`config.mk`:
```
export PLATFORM = ihp-sg13g2
export DESIGN_NAME = edge_event_arbiter
export DESIGN_NICKNAME = d
export VERILOG_FILES = /design/src/rtl/edge_evt_pkg.sv /design/src/rtl/edge_event_arbiter_rr_pick.sv /design/src/rtl/edge_event_arbiter.sv
export SDC_FILE = /design/constraint.sdc
export NUM_CORES = 1
export LEC_CHECK = 0
export BUFFER_PORTS_ARGS = -buffer_cell sg13g2_buf_2
export CAP_MARGIN = 10
export CORE_MARGIN = 35
export CORE_UTILIZATION = 40
export CTS_CLUSTER_SIZE = 8
export DETAILED_ROUTE_END_ITERATION = 12
export MAX_ROUTING_LAYER = Metal4
export SYNTH_ARGS = -nofsm -noshare
export SYNTH_HDL_FRONTEND = slang
export SYNTH_SLANG_ARGS = --single-unit
```
`constraint.sdc`:
```
create_clock -name clk -period 1.5 [get_ports clk]
set_clock_uncertainty 0.2 [all_clocks]
set_input_delay 0.15 -clock clk [delete_from_list [all_inputs] [get_ports clk]]
set_output_delay 0.15 -clock clk [all_outputs]
set_load 0.1 [all_outputs]
```
`src/rtl/edge_evt_pkg.sv`:
```
// Shared types for the edge event arbiter.
// FSM encodings and configuration check.
package edge_evt_pkg;

  typedef enum logic {
    ST_IDLE  = 1'b0,
    ST_OFFER = 1'b1
  } state_t;

  function automatic bit ch_w_ok(int num_ch, int ch_w);
    return (num_ch >= 2) && (num_ch <= 16) &&
           (ch_w == $clog2(num_ch));
  endfunction

endpackage

```
`src/rtl/edge_event_arbiter_rr_pick.sv`:
```
// Round-robin picker: first set request bit
// at or above ptr, wrapping around.
module rr_pick
  import edge_evt_pkg::*;
#(
  parameter int NUM_CH = 4,
  parameter int CH_W   = 2
) (
  input  logic [NUM_CH-1:0] req,
  input  logic [CH_W-1:0]   ptr,
  output logic              any,
  output logic [CH_W-1:0]   id
);

  int j;

  // Scan upward from ptr, keep the first hit.
  always_comb begin
    any = 1'b0;
    id  = '0;
    j   = 0;
    for (int k = 0; k < NUM_CH; k++) begin
      j = int'(ptr) + k;
      if (j >= NUM_CH) j = j - NUM_CH;
      if (!any && req[j[CH_W-1:0]]) begin
        any = 1'b1;
        id  = j[CH_W-1:0];
      end
    end
  end

endmodule

```
`src/rtl/edge_event_arbiter.sv`:
```
// Rising-edge event latch with round-robin
// serialisation onto one valid/ready port.
module edge_event_arbiter
  import edge_evt_pkg::*;
#(
  parameter int NUM_CH = 4,
  parameter int CH_W   = 2
) (
  input  logic              clk,
  input  logic              rst_n,
  input  logic [NUM_CH-1:0] signal_i,
  output logic              evt_valid_o,
  output logic [CH_W-1:0]   evt_id_o,
  input  logic              evt_ready_i,
  output logic [NUM_CH-1:0] pending_o,
  output logic [NUM_CH-1:0] overflow_o,
  input  logic              clear_ovf_i
);

  if (!ch_w_ok(NUM_CH, CH_W)) begin : g_bad_cfg
    $error("edge_event_arbiter: CH_W must be $clog2(NUM_CH)");
  end

  state_t state_q;
  state_t state_d;

  logic [NUM_CH-1:0] prev_q;
  logic [NUM_CH-1:0] pend_q;
  logic [NUM_CH-1:0] ovf_q;
  logic [NUM_CH-1:0] edge_s;
  logic [NUM_CH-1:0] acc;
  logic [NUM_CH-1:0] pend_d;
  logic [NUM_CH-1:0] ovf_d;
  logic [NUM_CH-1:0] req;

  logic [CH_W-1:0] lg_q;
  logic [CH_W-1:0] lg_d;
  logic [CH_W-1:0] id_d;
  logic [CH_W-1:0] base;
  logic [CH_W-1:0] ptr;
  logic [CH_W-1:0] pick_id;

  logic valid_d;
  logic pick_any;
  logic hs;

  assign hs     = evt_valid_o & evt_ready_i;
  assign edge_s = signal_i & ~prev_q;
  assign acc    = hs ? (NUM_CH'(1) << evt_id_o) : '0;

  // A new edge always (re)arms; acceptance clears only without one.
  assign pend_d = edge_s | (pend_q & ~acc);
  assign ovf_d  = (clear_ovf_i ? '0 : ovf_q) |
                  (edge_s & pend_q & ~acc);

  assign pending_o  = pend_q;
  assign overflow_o = ovf_q;

  // While offering, re-arbitrate over the post-accept pending set
  // so the channel just served drops to lowest priority.
  assign req  = (state_q == ST_OFFER) ? pend_d : pend_q;
  assign base = (state_q == ST_OFFER) ? evt_id_o : lg_q;
  assign ptr  = (base == CH_W'(NUM_CH - 1)) ? '0 : base + CH_W'(1);

  rr_pick #(
    .NUM_CH (NUM_CH),
    .CH_W   (CH_W)
  ) u_pick (
    .req (req),
    .ptr (ptr),
    .any (pick_any),
    .id  (pick_id)
  );

  // Previous-level register for edge detection.
  always_ff @(posedge clk or negedge rst_n) begin
    if (!rst_n) prev_q <= '0;
    else        prev_q <= signal_i;
  end

  // Pending and sticky overflow flags.
  always_ff @(posedge clk or negedge rst_n) begin
    if (!rst_n) begin
      pend_q <= '0;
      ovf_q  <= '0;
    end else begin
      pend_q <= pend_d;
      ovf_q  <= ovf_d;
    end
  end

  // FSM state and registered event outputs.
  always_ff @(posedge clk or negedge rst_n) begin
    if (!rst_n) begin
      state_q     <= ST_IDLE;
      evt_valid_o <= 1'b0;
      evt_id_o    <= '0;
      lg_q        <= CH_W'(NUM_CH - 1);
    end else begin
      state_q     <= state_d;
      evt_valid_o <= valid_d;
      evt_id_o    <= id_d;
      lg_q        <= lg_d;
    end
  end

  // Next-state decision.
  always_comb begin
    state_d = state_q;
    unique case (state_q)
      ST_IDLE:  if (pick_any) state_d = ST_OFFER;
      ST_OFFER: if (hs && !pick_any) state_d = ST_IDLE;
      default:  state_d = ST_IDLE;
    endcase
  end

  // Next values of the registered outputs.
  always_comb begin
    valid_d = evt_valid_o;
    id_d    = evt_id_o;
    lg_d    = lg_q;
    unique case (state_q)
      ST_IDLE: begin
        valid_d = 1'b0;
        if (pick_any) begin
          valid_d = 1'b1;
          id_d    = pick_id;
        end
      end
      ST_OFFER: begin
        valid_d = 1'b1;
        if (hs) begin
          lg_d = evt_id_o;
          if (pick_any) id_d = pick_id;
          else          valid_d = 1'b0;
        end
      end
      default: valid_d = 1'b0;
    endcase
  end

endmodule
```
# Word-level counts from Yosys, hierarchy flattened
# Index checks and enable logic that the tools add are counted.
# word_totals
inputBits,8
romBits,0
reg_bits,18
mem_bits_rw,0
n_memories,0
elab_cells,78
latchBits,0
# op_classes
mul,0
div,0
n_eq_ne,2
n_lt_le_gt_ge,8
addsub,8
bitwise_logic,10
n_mux,33
reduce_logical,9
shifts,1
# op_table
op,count
two-way mux 2 bit,12
bitwise AND 4 bit,4
"< comparator 2 x 3 -> 1 bit, second input constant",4
two-way mux 4 bit,3
two-way mux 1 bit,11
">= comparator 3 bit, second input constant",3
binary-select mux 1 bit (select 2 bit),4
inverter 4 bit,2
bitwise OR 4 bit,2
"subtractor 2 x 1 -> 2 bit, second input constant",4
"adder 2 x 2 -> 3 bit, second input constant",2
logical AND 1 bit,4
logical NOT 1 bit,4
one-hot mux 1 bit (2 select lines),2
one-hot mux 2 bit (2 select lines),1
"<< shifter 1 x 2 -> 4 bit, first input constant",1
"adder 2 x 1 -> 3 bit, second input constant",1
">= comparator 2 x 3 -> 1 bit, second input constant",1
"adder 2 x 1 -> 2 bit, second input constant",1
"== test 2 bit, second input constant",1
"!= test 2 x 1 -> 1 bit, second input constant",1
AND reduction 2 bit,1
bitwise AND 1 bit,1
inverter 1 bit,1

# Depth between registers and ports, before layout
# Gate-level depths: netlist (run 1).
# logic_depth
depth_word,22
ltp_mapped,8
ltp_nobuf,6

# By module
# Synthesis (run 1) repeated with hierarchy kept, for this count alone.
# unflattened
hier_cells,83
hier_area_um2,1444.3
# modules_own_cells
mod,instances,cells_each,area_per_inst_um2
edge_event_arbiter,1,69,1308.2
rr_pick,1,14,136.1

# Worst setup path before layout (run 1)
# OpenSTA, ideal clock, no wires.
# synth_path
path_kind,register to register
from,reg evt_valid_o
to,reg evt_id_o[1]
t_arrival_ps,1323
synth_period_minus_slack_ps,1640
stages_incl_launch_ff,9
setup_slack_ps,-140
path_cell_list,dfrbpq_1 > buf_8 > and2_2 > buf_8 > nand3b_1 > a21oi_2 > a21oi_2 > nor4_2 > a21o_1
# synth_via
elab_chain_cells,21
word_cells_on_any_way,32
# synth_rtl
element,line,text
"start, declared",edge_event_arbiter.sv:12,"output logic evt_valid_o,"
"start signal, assigned",edge_event_arbiter.sv:101,evt_valid_o <= valid_d;
bitwise AND 1 bit (*),edge_event_arbiter.sv:47,assign hs = evt_valid_o & evt_ready_i;
two-way mux 4 bit,edge_event_arbiter.sv:49,assign acc = hs ? (NUM_CH'(1) << evt_id_o) : '0;
inverter 4 bit,edge_event_arbiter.sv:52,assign pend_d = edge_s | (pend_q & ~acc);
bitwise AND 4 bit,edge_event_arbiter.sv:52,
bitwise OR 4 bit,edge_event_arbiter.sv:52,
two-way mux 4 bit,edge_event_arbiter.sv:61,assign req = (state_q == ST_OFFER) ? pend_d : pend_q;
binary-select mux 1 bit (select 2 bit),edge_event_arbiter_rr_pick.sv:25,if (!any && req[j[CH_W-1:0]]) begin
two-way mux 1 bit (implied by the code),edge_event_arbiter_rr_pick.sv:25,
[... 5 more ...],--,
logical AND 1 bit,edge_event_arbiter_rr_pick.sv:25,
two-way mux 1 bit,edge_event_arbiter_rr_pick.sv:25,
logical NOT 1 bit,edge_event_arbiter_rr_pick.sv:25,
logical AND 1 bit,edge_event_arbiter_rr_pick.sv:25,
two-way mux 2 bit or two-way mux 1 bit (tied branches),edge_event_arbiter_rr_pick.sv:25,
two-way mux 2 bit,"edge_event_arbiter.sv:125, edge_event_arbiter.sv:134",
two-way mux 2 bit,edge_event_arbiter.sv:132,if (hs) begin
one-hot mux 2 bit (2 select lines),edge_event_arbiter.sv:122,unique case (state_q)
"end signal, assigned",edge_event_arbiter.sv:102,evt_id_o <= id_d;
"end, declared",edge_event_arbiter.sv:13,"output logic [CH_W-1:0] evt_id_o,"
# Every way passes the cells marked *; elsewhere a longest branch is shown, timed or not. The select of a mux whose other input is x is not followed.
# A chain may end at the register's enable or synchronous reset.

# Final worst setup path (run 1)
# layout_path
from,in signal_i[2]
to,reg evt_id_o[1]
# layout_via
elab_chain_cells,18
word_cells_on_any_way,28
# layout_rtl
element,line,text
"start, declared",edge_event_arbiter.sv:11,"input logic [NUM_CH-1:0] signal_i,"
bitwise AND 4 bit (*),edge_event_arbiter.sv:48,assign edge_s = signal_i & ~prev_q;
bitwise OR 4 bit (*),edge_event_arbiter.sv:52,
two-way mux 4 bit (*),edge_event_arbiter.sv:61,
binary-select mux 1 bit (select 2 bit),edge_event_arbiter_rr_pick.sv:25,
two-way mux 1 bit (implied by the code),edge_event_arbiter_rr_pick.sv:25,
two-way mux 1 bit,edge_event_arbiter_rr_pick.sv:25,
logical NOT 1 bit,edge_event_arbiter_rr_pick.sv:25,
logical AND 1 bit,edge_event_arbiter_rr_pick.sv:25,
[... 2 more ...],--,
logical AND 1 bit,edge_event_arbiter_rr_pick.sv:25,
two-way mux 1 bit,edge_event_arbiter_rr_pick.sv:25,
logical NOT 1 bit,edge_event_arbiter_rr_pick.sv:25,
logical AND 1 bit,edge_event_arbiter_rr_pick.sv:25,
two-way mux 2 bit or two-way mux 1 bit (tied branches),edge_event_arbiter_rr_pick.sv:25,
two-way mux 2 bit (*),"edge_event_arbiter.sv:125, edge_event_arbiter.sv:134",
two-way mux 2 bit,edge_event_arbiter.sv:132,
one-hot mux 2 bit (2 select lines) (*),edge_event_arbiter.sv:122,
# Marked as above.

==> impl_metrics.ini, run 1 <==
[worst_hold_path]
hold_path_depth = 4
hp-class = primary input to flip-flop
hp-start = evt_ready_i
hold_end = evt_id_o[0]

[worst_setup_path]
cp_max_fo = 3
r2r-end = evt_id_o[1]
reg2reg_from = evt_valid_o
startpoint_type = primary input
crit_path_end_kind = flip-flop
max_stage_delay_ns = 0.36
crit_required_ns = 1.37
crit_chain = dlygate4sd3_1 > buf_2 > nand2b_1 > a21oi_1 > nor4_2 > nand3_1 > nand2b_2 > a21o_1
cp.arrival_ns = 1.23
reg2regPathDepth = 8
reg2reg_slack_ns = 0.15
cpMaxStageDelayCell = dlygate4sd3_1
path_class = primary input to flip-flop

[cts]
cts_root_buf = buf_2
cts_resized = 0
clkSinkCount = 17
clk_latency_ns = 0.19
cts.path.max_buffers = 2
path_clk_slew_ns = 0.05
cts_buffers = 5
cts_setup_buffers = 0
cts_tree = done
htreeDepth = 2

[power_and_ir_drop]
switching_share = 0.410
clkPwrFrac = 0.096
power_frac_comb = 0.429
leakagePower_nw = 131
seqPwrFrac = 0.475
p_switching_uw = 745
p_total_mw = 1.82
intPower_mw = 1.07
vdd_drop_max_mv = 5.93
power_density_nw_per_um2 = 960

[timing]
slew-limit-headroom = 0.902
tightestPinTransition_ns = 0.245
finalHoldViolCount = 0
rsz0062_at_grt = no
min_period_ns = 1.36
setup_viol = 0
fin_setup_tns_ns = 0
timing.final.ws_setup_ns = 0.137
period_share = 0.908
holdWs_ns = 0.0618
clock.fmax_mhz = 734
slew_violations = 0
drv_fanout = 0

[grt]
grt_pass1_wl_um = 4820
grt_start_max_net_pins = 9
antenna_found_initial = 0
grt_pass1_vias = 748
grtUsageTotal = 0.0348
overflow = 0

[status]
outcome = finished, final reports clean

[drt]
routedWlPerCell_um = 25.1
drtIter0Drc = 16
ant_nets = 0
vias_per_cell = 5.88
first_pass_iters = 4
wirelength_um = 3110
dr_wl_metal3_um = 1440
route.metal4.wl_um = 80
vias = 729
drcViolationCount = 0
wl_metal2_um = 1590

[placed_design]
dp_hpwl_um = 2560
place_congestion = 0.592
dp_cells = 110
place_ws_ns = 0.180
dpl_cell_area_um2 = 1730
portBuffers = 18

[floorplanning]
num_rows = 16
die_y_um = 133
initial_core_util = 0.422
io_pins = 19
die_w_um = 133
core_area_um2 = 3800
die_area_um2 = 17800
taps = 0

[run]
maxCapViolCount = 0

[logic_synthesis]
synth_xor_area_frac = 0
synthesis.nets = 99
synth-compound-area-share = 0.160
synth_comb_area_leader = simple AND/OR/NAND/NOR gates
synth-main-ff-cell = dfrbpq_1
synthSimpleGateAreaFrac = 0.253
synthCells = 91
syn_avg_cell_area_um2 = 17.6
yosysSeqAreaShare = 0.519
synth-seq-cells = 17
syn_area_um2 = 1610
ys_warn_count = 1
synth.distinct_cells = 24
synth.area.mux_share = 0.0113

[layout]
num_antenna_cells = 0
nets = 131
utilization = 0.498
nFillCells = 220
final_area_um2 = 1890
drive_gt1_frac = 0.282
final_cell_count_no_fill = 124
area_delta_synth_final_pct = 17.9
critical path: cells and delay by family:
family                 cells  cell delay [ns]
buffers and inverters      2             0.44
AO/OA/AOI/OAI              2             0.21
AND/OR/NAND/NOR            4             0.44
what timing repair did:
action | 4_1_cts | 5_1_grt
setup endpoints to repair | 0 | 0
hold endpoints to repair | 12 | 0
hold buffers | 6 | 0
cell usage in the layout (no fill, tap or decap), types with 5 or more instances in the layout:
cell	synthesis	final
dlygate4sd3_1	0	6
buf_2	1	24
o21ai_1	6	6
dfrbpq_1	17	14
nor2b_1	5	5
inv_1	2	5
nor2_1	6	6
nand2b_1	10	10
nand2_1	8	8
a21oi_1	8	8
logic make-up after synthesis:
kind of cell | after synthesis
compound gates | 24
mux | 1
buf+inv | 6
flops | 17
simple gates | 43
sequential cells by signal, summed over array words and instances (netlist names):
name and cells:
prev_q 4, lg_q 2, evt_valid_o 1, pending_o 4, overflow_o 4, evt_id_o 2
power groups by stage:
stage                     Sequential [mW]  Combinational, mW  Clock (mW)
after detailed placement            0.874              0.779           0
after global routing                0.878              0.833       0.195
after floorplan                      1.20              0.298           0
after global placement              0.874              0.772           0
after CTS                           0.866              0.790       0.179
final                               0.863              0.779       0.174
how the worst max path moves through the flow:
stage	to	startpoint	depth (start not counted)	slack, ns
2_1_floorplan	evt_id_o[1]	evt_valid_o	8	0.04
3_3_place_gp	evt_id_o[1]	evt_ready_i	7	0.19
3_5_place_dp	evt_id_o[1]	evt_valid_o	8	0.18
4_1_cts	evt_id_o[1]	signal_i[2]	8	0.14
5_1_grt	evt_id_o[1]	evt_id_o[1]	6	0.06
6_report	evt_id_o[1]	signal_i[2]	8	0.14
layer usage:
metal   up-vias  global-route usage  share of wire
Metal1      387                   -              -
Metal2      323              0.0613           0.51
Metal3       19              0.0413           0.46
Metal4        0                   0          0.026
Metal5        -                   -              0
cells in the mapped netlist (all sizes together), types with 3 or more instances:
master	count	area share
nand3	3	0.017
dfrbpq	17	0.52
o21ai	6	0.034
a21o	4	0.032
nor2b	6	0.036
a21oi	11	0.072
buf	4	0.050
nor2	6	0.027
nand2b	11	0.066
or2	3	0.017
nand2	8	0.036
cell type report:
class	count	area (um^2)	area share
clock buffer	5	45.4	0.0240
sequential	17	838	0.443
multi-input combinational	68	682	0.360
clock inverter	3	16.3	0.00863
inverter	2	10.9	0.00575
timing repair buffer	29	299	0.158
(Power assumes the default switching activity.)
==> run 2, diff against run 1 <==
--- a/config.mk
+++ b/config.mk
@@ -5,13 +5,17 @@
 export SDC_FILE = /design/constraint.sdc
 export NUM_CORES = 1
 export LEC_CHECK = 0
+export ABC_AREA = 1
 export BUFFER_PORTS_ARGS = -buffer_cell sg13g2_buf_2
 export CAP_MARGIN = 10
+export CELL_PAD_IN_SITES_DETAIL_PLACEMENT = 0
+export CELL_PAD_IN_SITES_GLOBAL_PLACEMENT = 2
 export CORE_MARGIN = 35
-export CORE_UTILIZATION = 40
+export CORE_UTILIZATION = 34
 export CTS_CLUSTER_SIZE = 8
 export DETAILED_ROUTE_END_ITERATION = 12
 export MAX_ROUTING_LAYER = Metal4
+export PLACE_DENSITY_LB_ADDON = 0.1
 export SYNTH_ARGS = -nofsm -noshare
 export SYNTH_HDL_FRONTEND = slang
 export SYNTH_SLANG_ARGS = --single-unit
==> run 2 against run 1 <==
Net effect: the run now ends with negative setup slack unresolved; worst setup slack worse by 0.15 ns; critical path type is now flip-flop to flip-flop; first-iteration DRC count rose to 2.8 times the previous value; synthesized cell count up 37%; wire length up 29%; non-clock buffer count up 43; highest routed layer unchanged; hold slack worse by 0.060 ns; largest cell class is now multi-input gates; critical path depth up 7; sequential share of layout area down 11 points; design area up 34%; final cell count up 65%; register-to-register slack worse by 0.16 ns.
==> impl_metrics.ini, run 2 <==
[worst_setup_path]
crit_required_ns = 1.37
cpMaxStageDelayCell = dfrbpq_2
reg2regPathDepth = 15
cp.arrival_ns = 1.39
cpLargestDelayFamily = simple AND/OR/NAND/NOR gates
critPathMostFrequentCell = nand2_1
worst-path-stages = 15
cp_max_fo = 5
crit_chain = buf_8 > nand2_2 > inv_2 > nand2_2 > nand2_2 > nand3_1 > nand3_1 > nand2_1 > nand2_1 > nand2_2 > nor2_2 > nand3_1 > nand2_1 > nand2_1 > nand2_1
reg2reg_from = evt_valid_o
max_stage_delay_ns = 0.23
reg2reg_slack_ns = -0.01
crit_path_end_kind = flip-flop
startpoint_type = flip-flop
path_buf_inv = 2
startpoint = evt_valid_o
r2r-end = evt_id_o[1]
path_class = flip-flop to flip-flop
crit_path_end = evt_id_o[1]

[cts]
cts_root_buf = buf_4
clkSinkCount = 17
cts_tree = done
htreeDepth = 2
cts.path.max_buffers = 2
clk_latency_ns = 0.19
path_clk_slew_ns = 0.04
cts_buffers = 5

[logic_synthesis]
synthesis.nets = 133
yosysMostFrequentCell = nand2_1
ys_warn_count = 1
yosysTopAreaCell = dfrbpq_1
synth_area_leaders = dfrbpq_1, nand2_1, nand3_1
synth_common_cells = nand2_1, dfrbpq_1, nand3_1, nand2b_1
synthCells = 125
synth_comb_area_leader = simple AND/OR/NAND/NOR gates
synth.distinct_cells = 13
synthSimpleGateAreaFrac = 0.397
synth_xor_area_frac = 0.00825
yosysSeqAreaShare = 0.473
synth-compound-area-share = 0.0619
synth.area.mux_share = 0
synth-main-ff-cell = dfrbpq_1
syn_area_um2 = 1760
synth_top_area_share = 0.473
syn_avg_cell_area_um2 = 14.1
synth-seq-cells = 17

[drt]
ant_nets = 0
drtIter0Drc = 45
first_pass_iters = 4
wirelength_um = 4020
vias = 986
drcViolationCount = 0
vias_per_cell = 4.83
routedWlPerCell_um = 19.7

[grt]
grtUsageTotal = 0.0392
use_metal3 = 0.0458
metal4_usage = 0
grt_pass1_vias = 1015
busiest_layer = Metal2
overflow = 0
grt_start_max_net_pins = 9
globalRoutemetal2Util = 0.0700
antenna_found_initial = 0
grt_pass1_wl_um = 6160

[timing]
rsz0062_at_grt = yes
min_period_ns = 1.51
setup_viol = 1
slew_violations = 0
tightestPinTransition_ns = 0.224
slew-limit-headroom = 0.911
drv_fanout = 0
timing.final.ws_setup_ns = -0.0149
period_share = 1.01
clock.fmax_mhz = 660
finalHoldViolCount = 0

[placed_design]
place_congestion = 0.601
dp_hpwl_um = 3100
dp_cells = 166
portBuffers = 18

[floorplanning]
io_pins = 19
die_y_um = 142
die_w_um = 142
taps = 0
initial_core_util = 0.362
num_rows = 18
die_area_um2 = 20100
core_area_um2 = 4870

[layout]
num_antenna_cells = 0
final_cell_count_no_fill = 204
final_cell_mix = buf_1, nand2_1, nand2_2
multiInputGateArea_um2 = 876
layout_commonest_cell = buf_1
nets = 211
drive_gt1_frac = 0.304
nFillCells = 314
final-seq-area_um2 = 838
area_delta_synth_final_pct = 43.9

[run]
maxCapViolCount = 0

[status]
outcome = complete, but fails checks
violations = negative setup slack

[worst_hold_path]
hp-class = primary input to async pin
-- run 2: metrics by stage --
stage	hold slack (ns)	setup TNS, ns	setup WS [ns]	util	cell area [um^2]
2_1_floorplan	-0.0178	-0.297	-0.137	-	1770
3_3_place_gp	0.0492	-0.0840	-0.0427	0.425	2070
3_5_place_dp	0.0498	-0.110	-0.0555	0.425	2070
4_1_cts	0.00317	-0.0166	-0.0166	0.511	2490
5_1_grt	0.00410	-0.312	-0.142	0.521	2530
6_report	0.00143	-0.0149	-0.0149	0.521	2530
-- run 2: how the worst min path moves through the flow --
| stage | slack (ns) | start | cells after the start | end |
|---|---|---|---|---|
| floorplan | -0.02 | signal_i[0] | 0 | prev_q[0] |
| global placement | 0.05 | signal_i[0] | 1 | prev_q[0] |
| detailed placement | 0.05 | signal_i[0] | 1 | prev_q[0] |
| CTS | 0.003 | rst_n | 1 | overflow_o[0] |
| global route | 0.004 | rst_n | 1 | overflow_o[0] |
| finish | 0.001 | rst_n | 1 | overflow_o[0] |
-- run 2: repair_timing --
action                                 CTS  global route
pin swaps                               11            14
setup buffers                           23             2
hold buffers                             8             0
setup endpoints to repair                3             5
endpoints found under the hold margin   12             0
resized for setup                        6            13
-- run 2: final cells by class --
type | instances | share of cell area
Timing Repair Buffer | 72 | 0.262
Clock buffer | 5 | 0.0287
Clock inverter | 3 | 0.00645
Multi-Input combinational cell | 97 | 0.346
Inverter | 10 | 0.0258
Sequential cell | 17 | 0.331
-- run 2: routing by layer --
metal | wire [um] | up-vias
Metal2 | 2350 | 403
Metal4 | 22 | 0
Metal1 | - | 573
Metal5 | 0 | -
Metal3 | 1650 | 10
-- run 2: cell families after synthesis --
| family | count (synthesis) |
|---|---|
| compound gates | 12 |
| simple gates | 84 |
| flops | 17 |
| xor+xnor | 1 |
| buf+inv | 11 |
-- run 2: worst reg2reg max path: stages (launching register included) --
cell,delay (ns)
dfrbpq_2,0.23
buf_8,0.09
nand2_2,0.05
inv_2,0.03
nand2_2,0.05
nand2_2,0.04
nand3_1,0.11
nand3_1,0.09
nand2_1,0.08
nand2_1,0.05
nand2_2,0.06
nor2_2,0.10
nand3_1,0.08
nand2_1,0.05
nand2_1,0.05
nand2_1,0.03
Power of run 2 is not shown: default switching activity piles up to over one toggle a cycle in this logic, so the estimate is an artifact.
==> run 3, diff against run 2 <==
==> constraint.sdc (replaced) <==
create_clock -name clk -period 1.5 [get_ports clk]
set_clock_uncertainty 0.2 [all_clocks]
set_input_delay 0.3 -clock clk [delete_from_list [all_inputs] [get_ports clk]]
set_output_delay 0.3 -clock clk [all_outputs]
set_load 0.1 [all_outputs]
==> run 3 against run 2 <==
Net effect: hold slack better by 0.0088 ns; the run now ends clean; non-clock buffer count fell by 13; critical endpoint is now evt_id_o[0]; critical path type unchanged; final cell count down 6.4%; design area fell by 6.5%; flip-flop and latch count did not move; count of clock-buffer cells in the layout did not move; worst setup slack gained 0.029 ns; die area unchanged.
==> impl_metrics.ini, run 3 (synthesis results as in run 2) <==
[grt]
metal4_usage = 0
antenna_found_initial = 0
overflow = 0
grt_start_max_net_pins = 9
grtUsageTotal = 0.0365
grt_pass1_vias = 971
grt_pass1_wl_um = 5750
busiest_layer = Metal2
globalRoutemetal2Util = 0.0610
use_metal3 = 0.0458

[worst_setup_path]
cp_max_fo = 4
startpoint_type = flip-flop
crit_path_end = evt_id_o[0]
crit_path_end_kind = flip-flop
cp.arrival_ns = 1.35
reg2reg_slack_ns = 0.01
reg2regPathDepth = 13
reg2reg_from = evt_id_o[0]
crit_required_ns = 1.37
startpoint = evt_id_o[0]
r2r-end = evt_id_o[0]
path_class = flip-flop to flip-flop

[floorplanning]
num_rows = 18
initial_core_util = 0.362
core_area_um2 = 4870
taps = 0
die_y_um = 142
io_pins = 19
die_w_um = 142
die_area_um2 = 20100

[layout]
final_cell_mix = buf_1, nand2_2, nand2_1
num_antenna_cells = 0
area_delta_synth_final_pct = 34.5
layout_commonest_cell = buf_1
nets = 198
drive_gt1_frac = 0.330

[timing]
period_share = 0.991
drv_fanout = 0
finalHoldViolCount = 0
slew-limit-headroom = 0.911
tightestPinTransition_ns = 0.222
min_period_ns = 1.49
rsz0062_at_grt = yes
setup_viol = 0
clock.fmax_mhz = 673
slew_violations = 0
holdWs_ns = 0.0102

[drt]
wirelength_um = 3780
vias_per_cell = 5.06
wl_metal2_um = 2050
routedWlPerCell_um = 19.8
vias = 966
ant_nets = 0
first_pass_iters = 4
dr_wl_metal3_um = 1690
drtIter0Drc = 33
route.metal4.wl_um = 33
drcViolationCount = 0

[run]
maxCapViolCount = 0

[status]
outcome = finished, final reports clean

[placed_design]
portBuffers = 18
dp_hpwl_um = 3090
place_congestion = 0.603

[cts]
htreeDepth = 2
cts_tree = done
path_clk_slew_ns = 0.04
cts_root_buf = buf_4
cts.path.max_buffers = 2
clk_latency_ns = 0.18
clkSinkCount = 17
cts_buffers = 5

[worst_hold_path]
hp-class = primary input to flip-flop
==> run 3: timing repair <==
action                                  4_1_cts  5_1_grt
pin swaps                                     3       17
endpoints found under the setup margin        3        3
gates resized for setup                       0       18
setup buffers                                 4        4
hold endpoints to repair                      1        1
hold buffers                                  1        1
==> run 3: worst min-delay path by stage <==
stage / start / to / slack, ns / depth (start not counted)
final: signal_i[3] / prev_q[3] / 0.01 / 1
after floorplan: lg_q[0] / lg_q[0] / 0.07 / 2
after CTS: signal_i[2] / prev_q[2] / 0.0004 / 1
after detailed placement: overflow_o[3] / overflow_o[3] / 0.08 / 2
after global placement: overflow_o[2] / overflow_o[2] / 0.08 / 2
after global routing: signal_i[0] / prev_q[0] / 0.0003 / 1
==> run 3: worst max-delay path, stage by stage (launching register included) <==
cell and delay [ns]:
dfrbpq_2 0.21, nand2_2 0.08, o21ai_1 0.12, nand3_1 0.17, nand3_1 0.10, buf_1 0.09, a21oi_2 0.06, nor2_2 0.07
nand2_2 0.07, nand2_2 0.04, nand2_2 0.04, nand2_2 0.04, nand2_2 0.05, nand2_1 0.03
==> run 3: cell type report <==
cell class	instances	area [um^2]
Inverter	10	61.7
Sequential cell	17	838
Clock inverter	3	16.3
Timing Repair Buffer	59	483
Multi-Input combinational cell	97	896
Fill cell	331	2500
Clock buffer	5	72.6
==> run 3: routing by layer <==
| layer | share of wire | vias up |
|---|---|---|
| Metal1 | - | 542 |
| Metal2 | 0.54 | 416 |
| Metal3 | 0.45 | 8 |
| Metal4 | 0.0087 | 0 |
| Metal5 | 0 | - |
==> run 3: through the flow <==
stage                     cells  setup TNS, ns  setup slack [ns]  instance area [um^2]  utilization
after floorplan             125         -0.297            -0.137                  1770            -
after global placement      173         -0.394            -0.150                  2120        0.435
after detailed placement    173         -0.430            -0.169                  2120        0.435
after CTS                   186       -0.00910          -0.00910                  2250        0.463
after global routing        191         -0.306            -0.115                  2370        0.487
final                       191              0            0.0136                  2370        0.487
Power of run 3 is left out for the same reason.
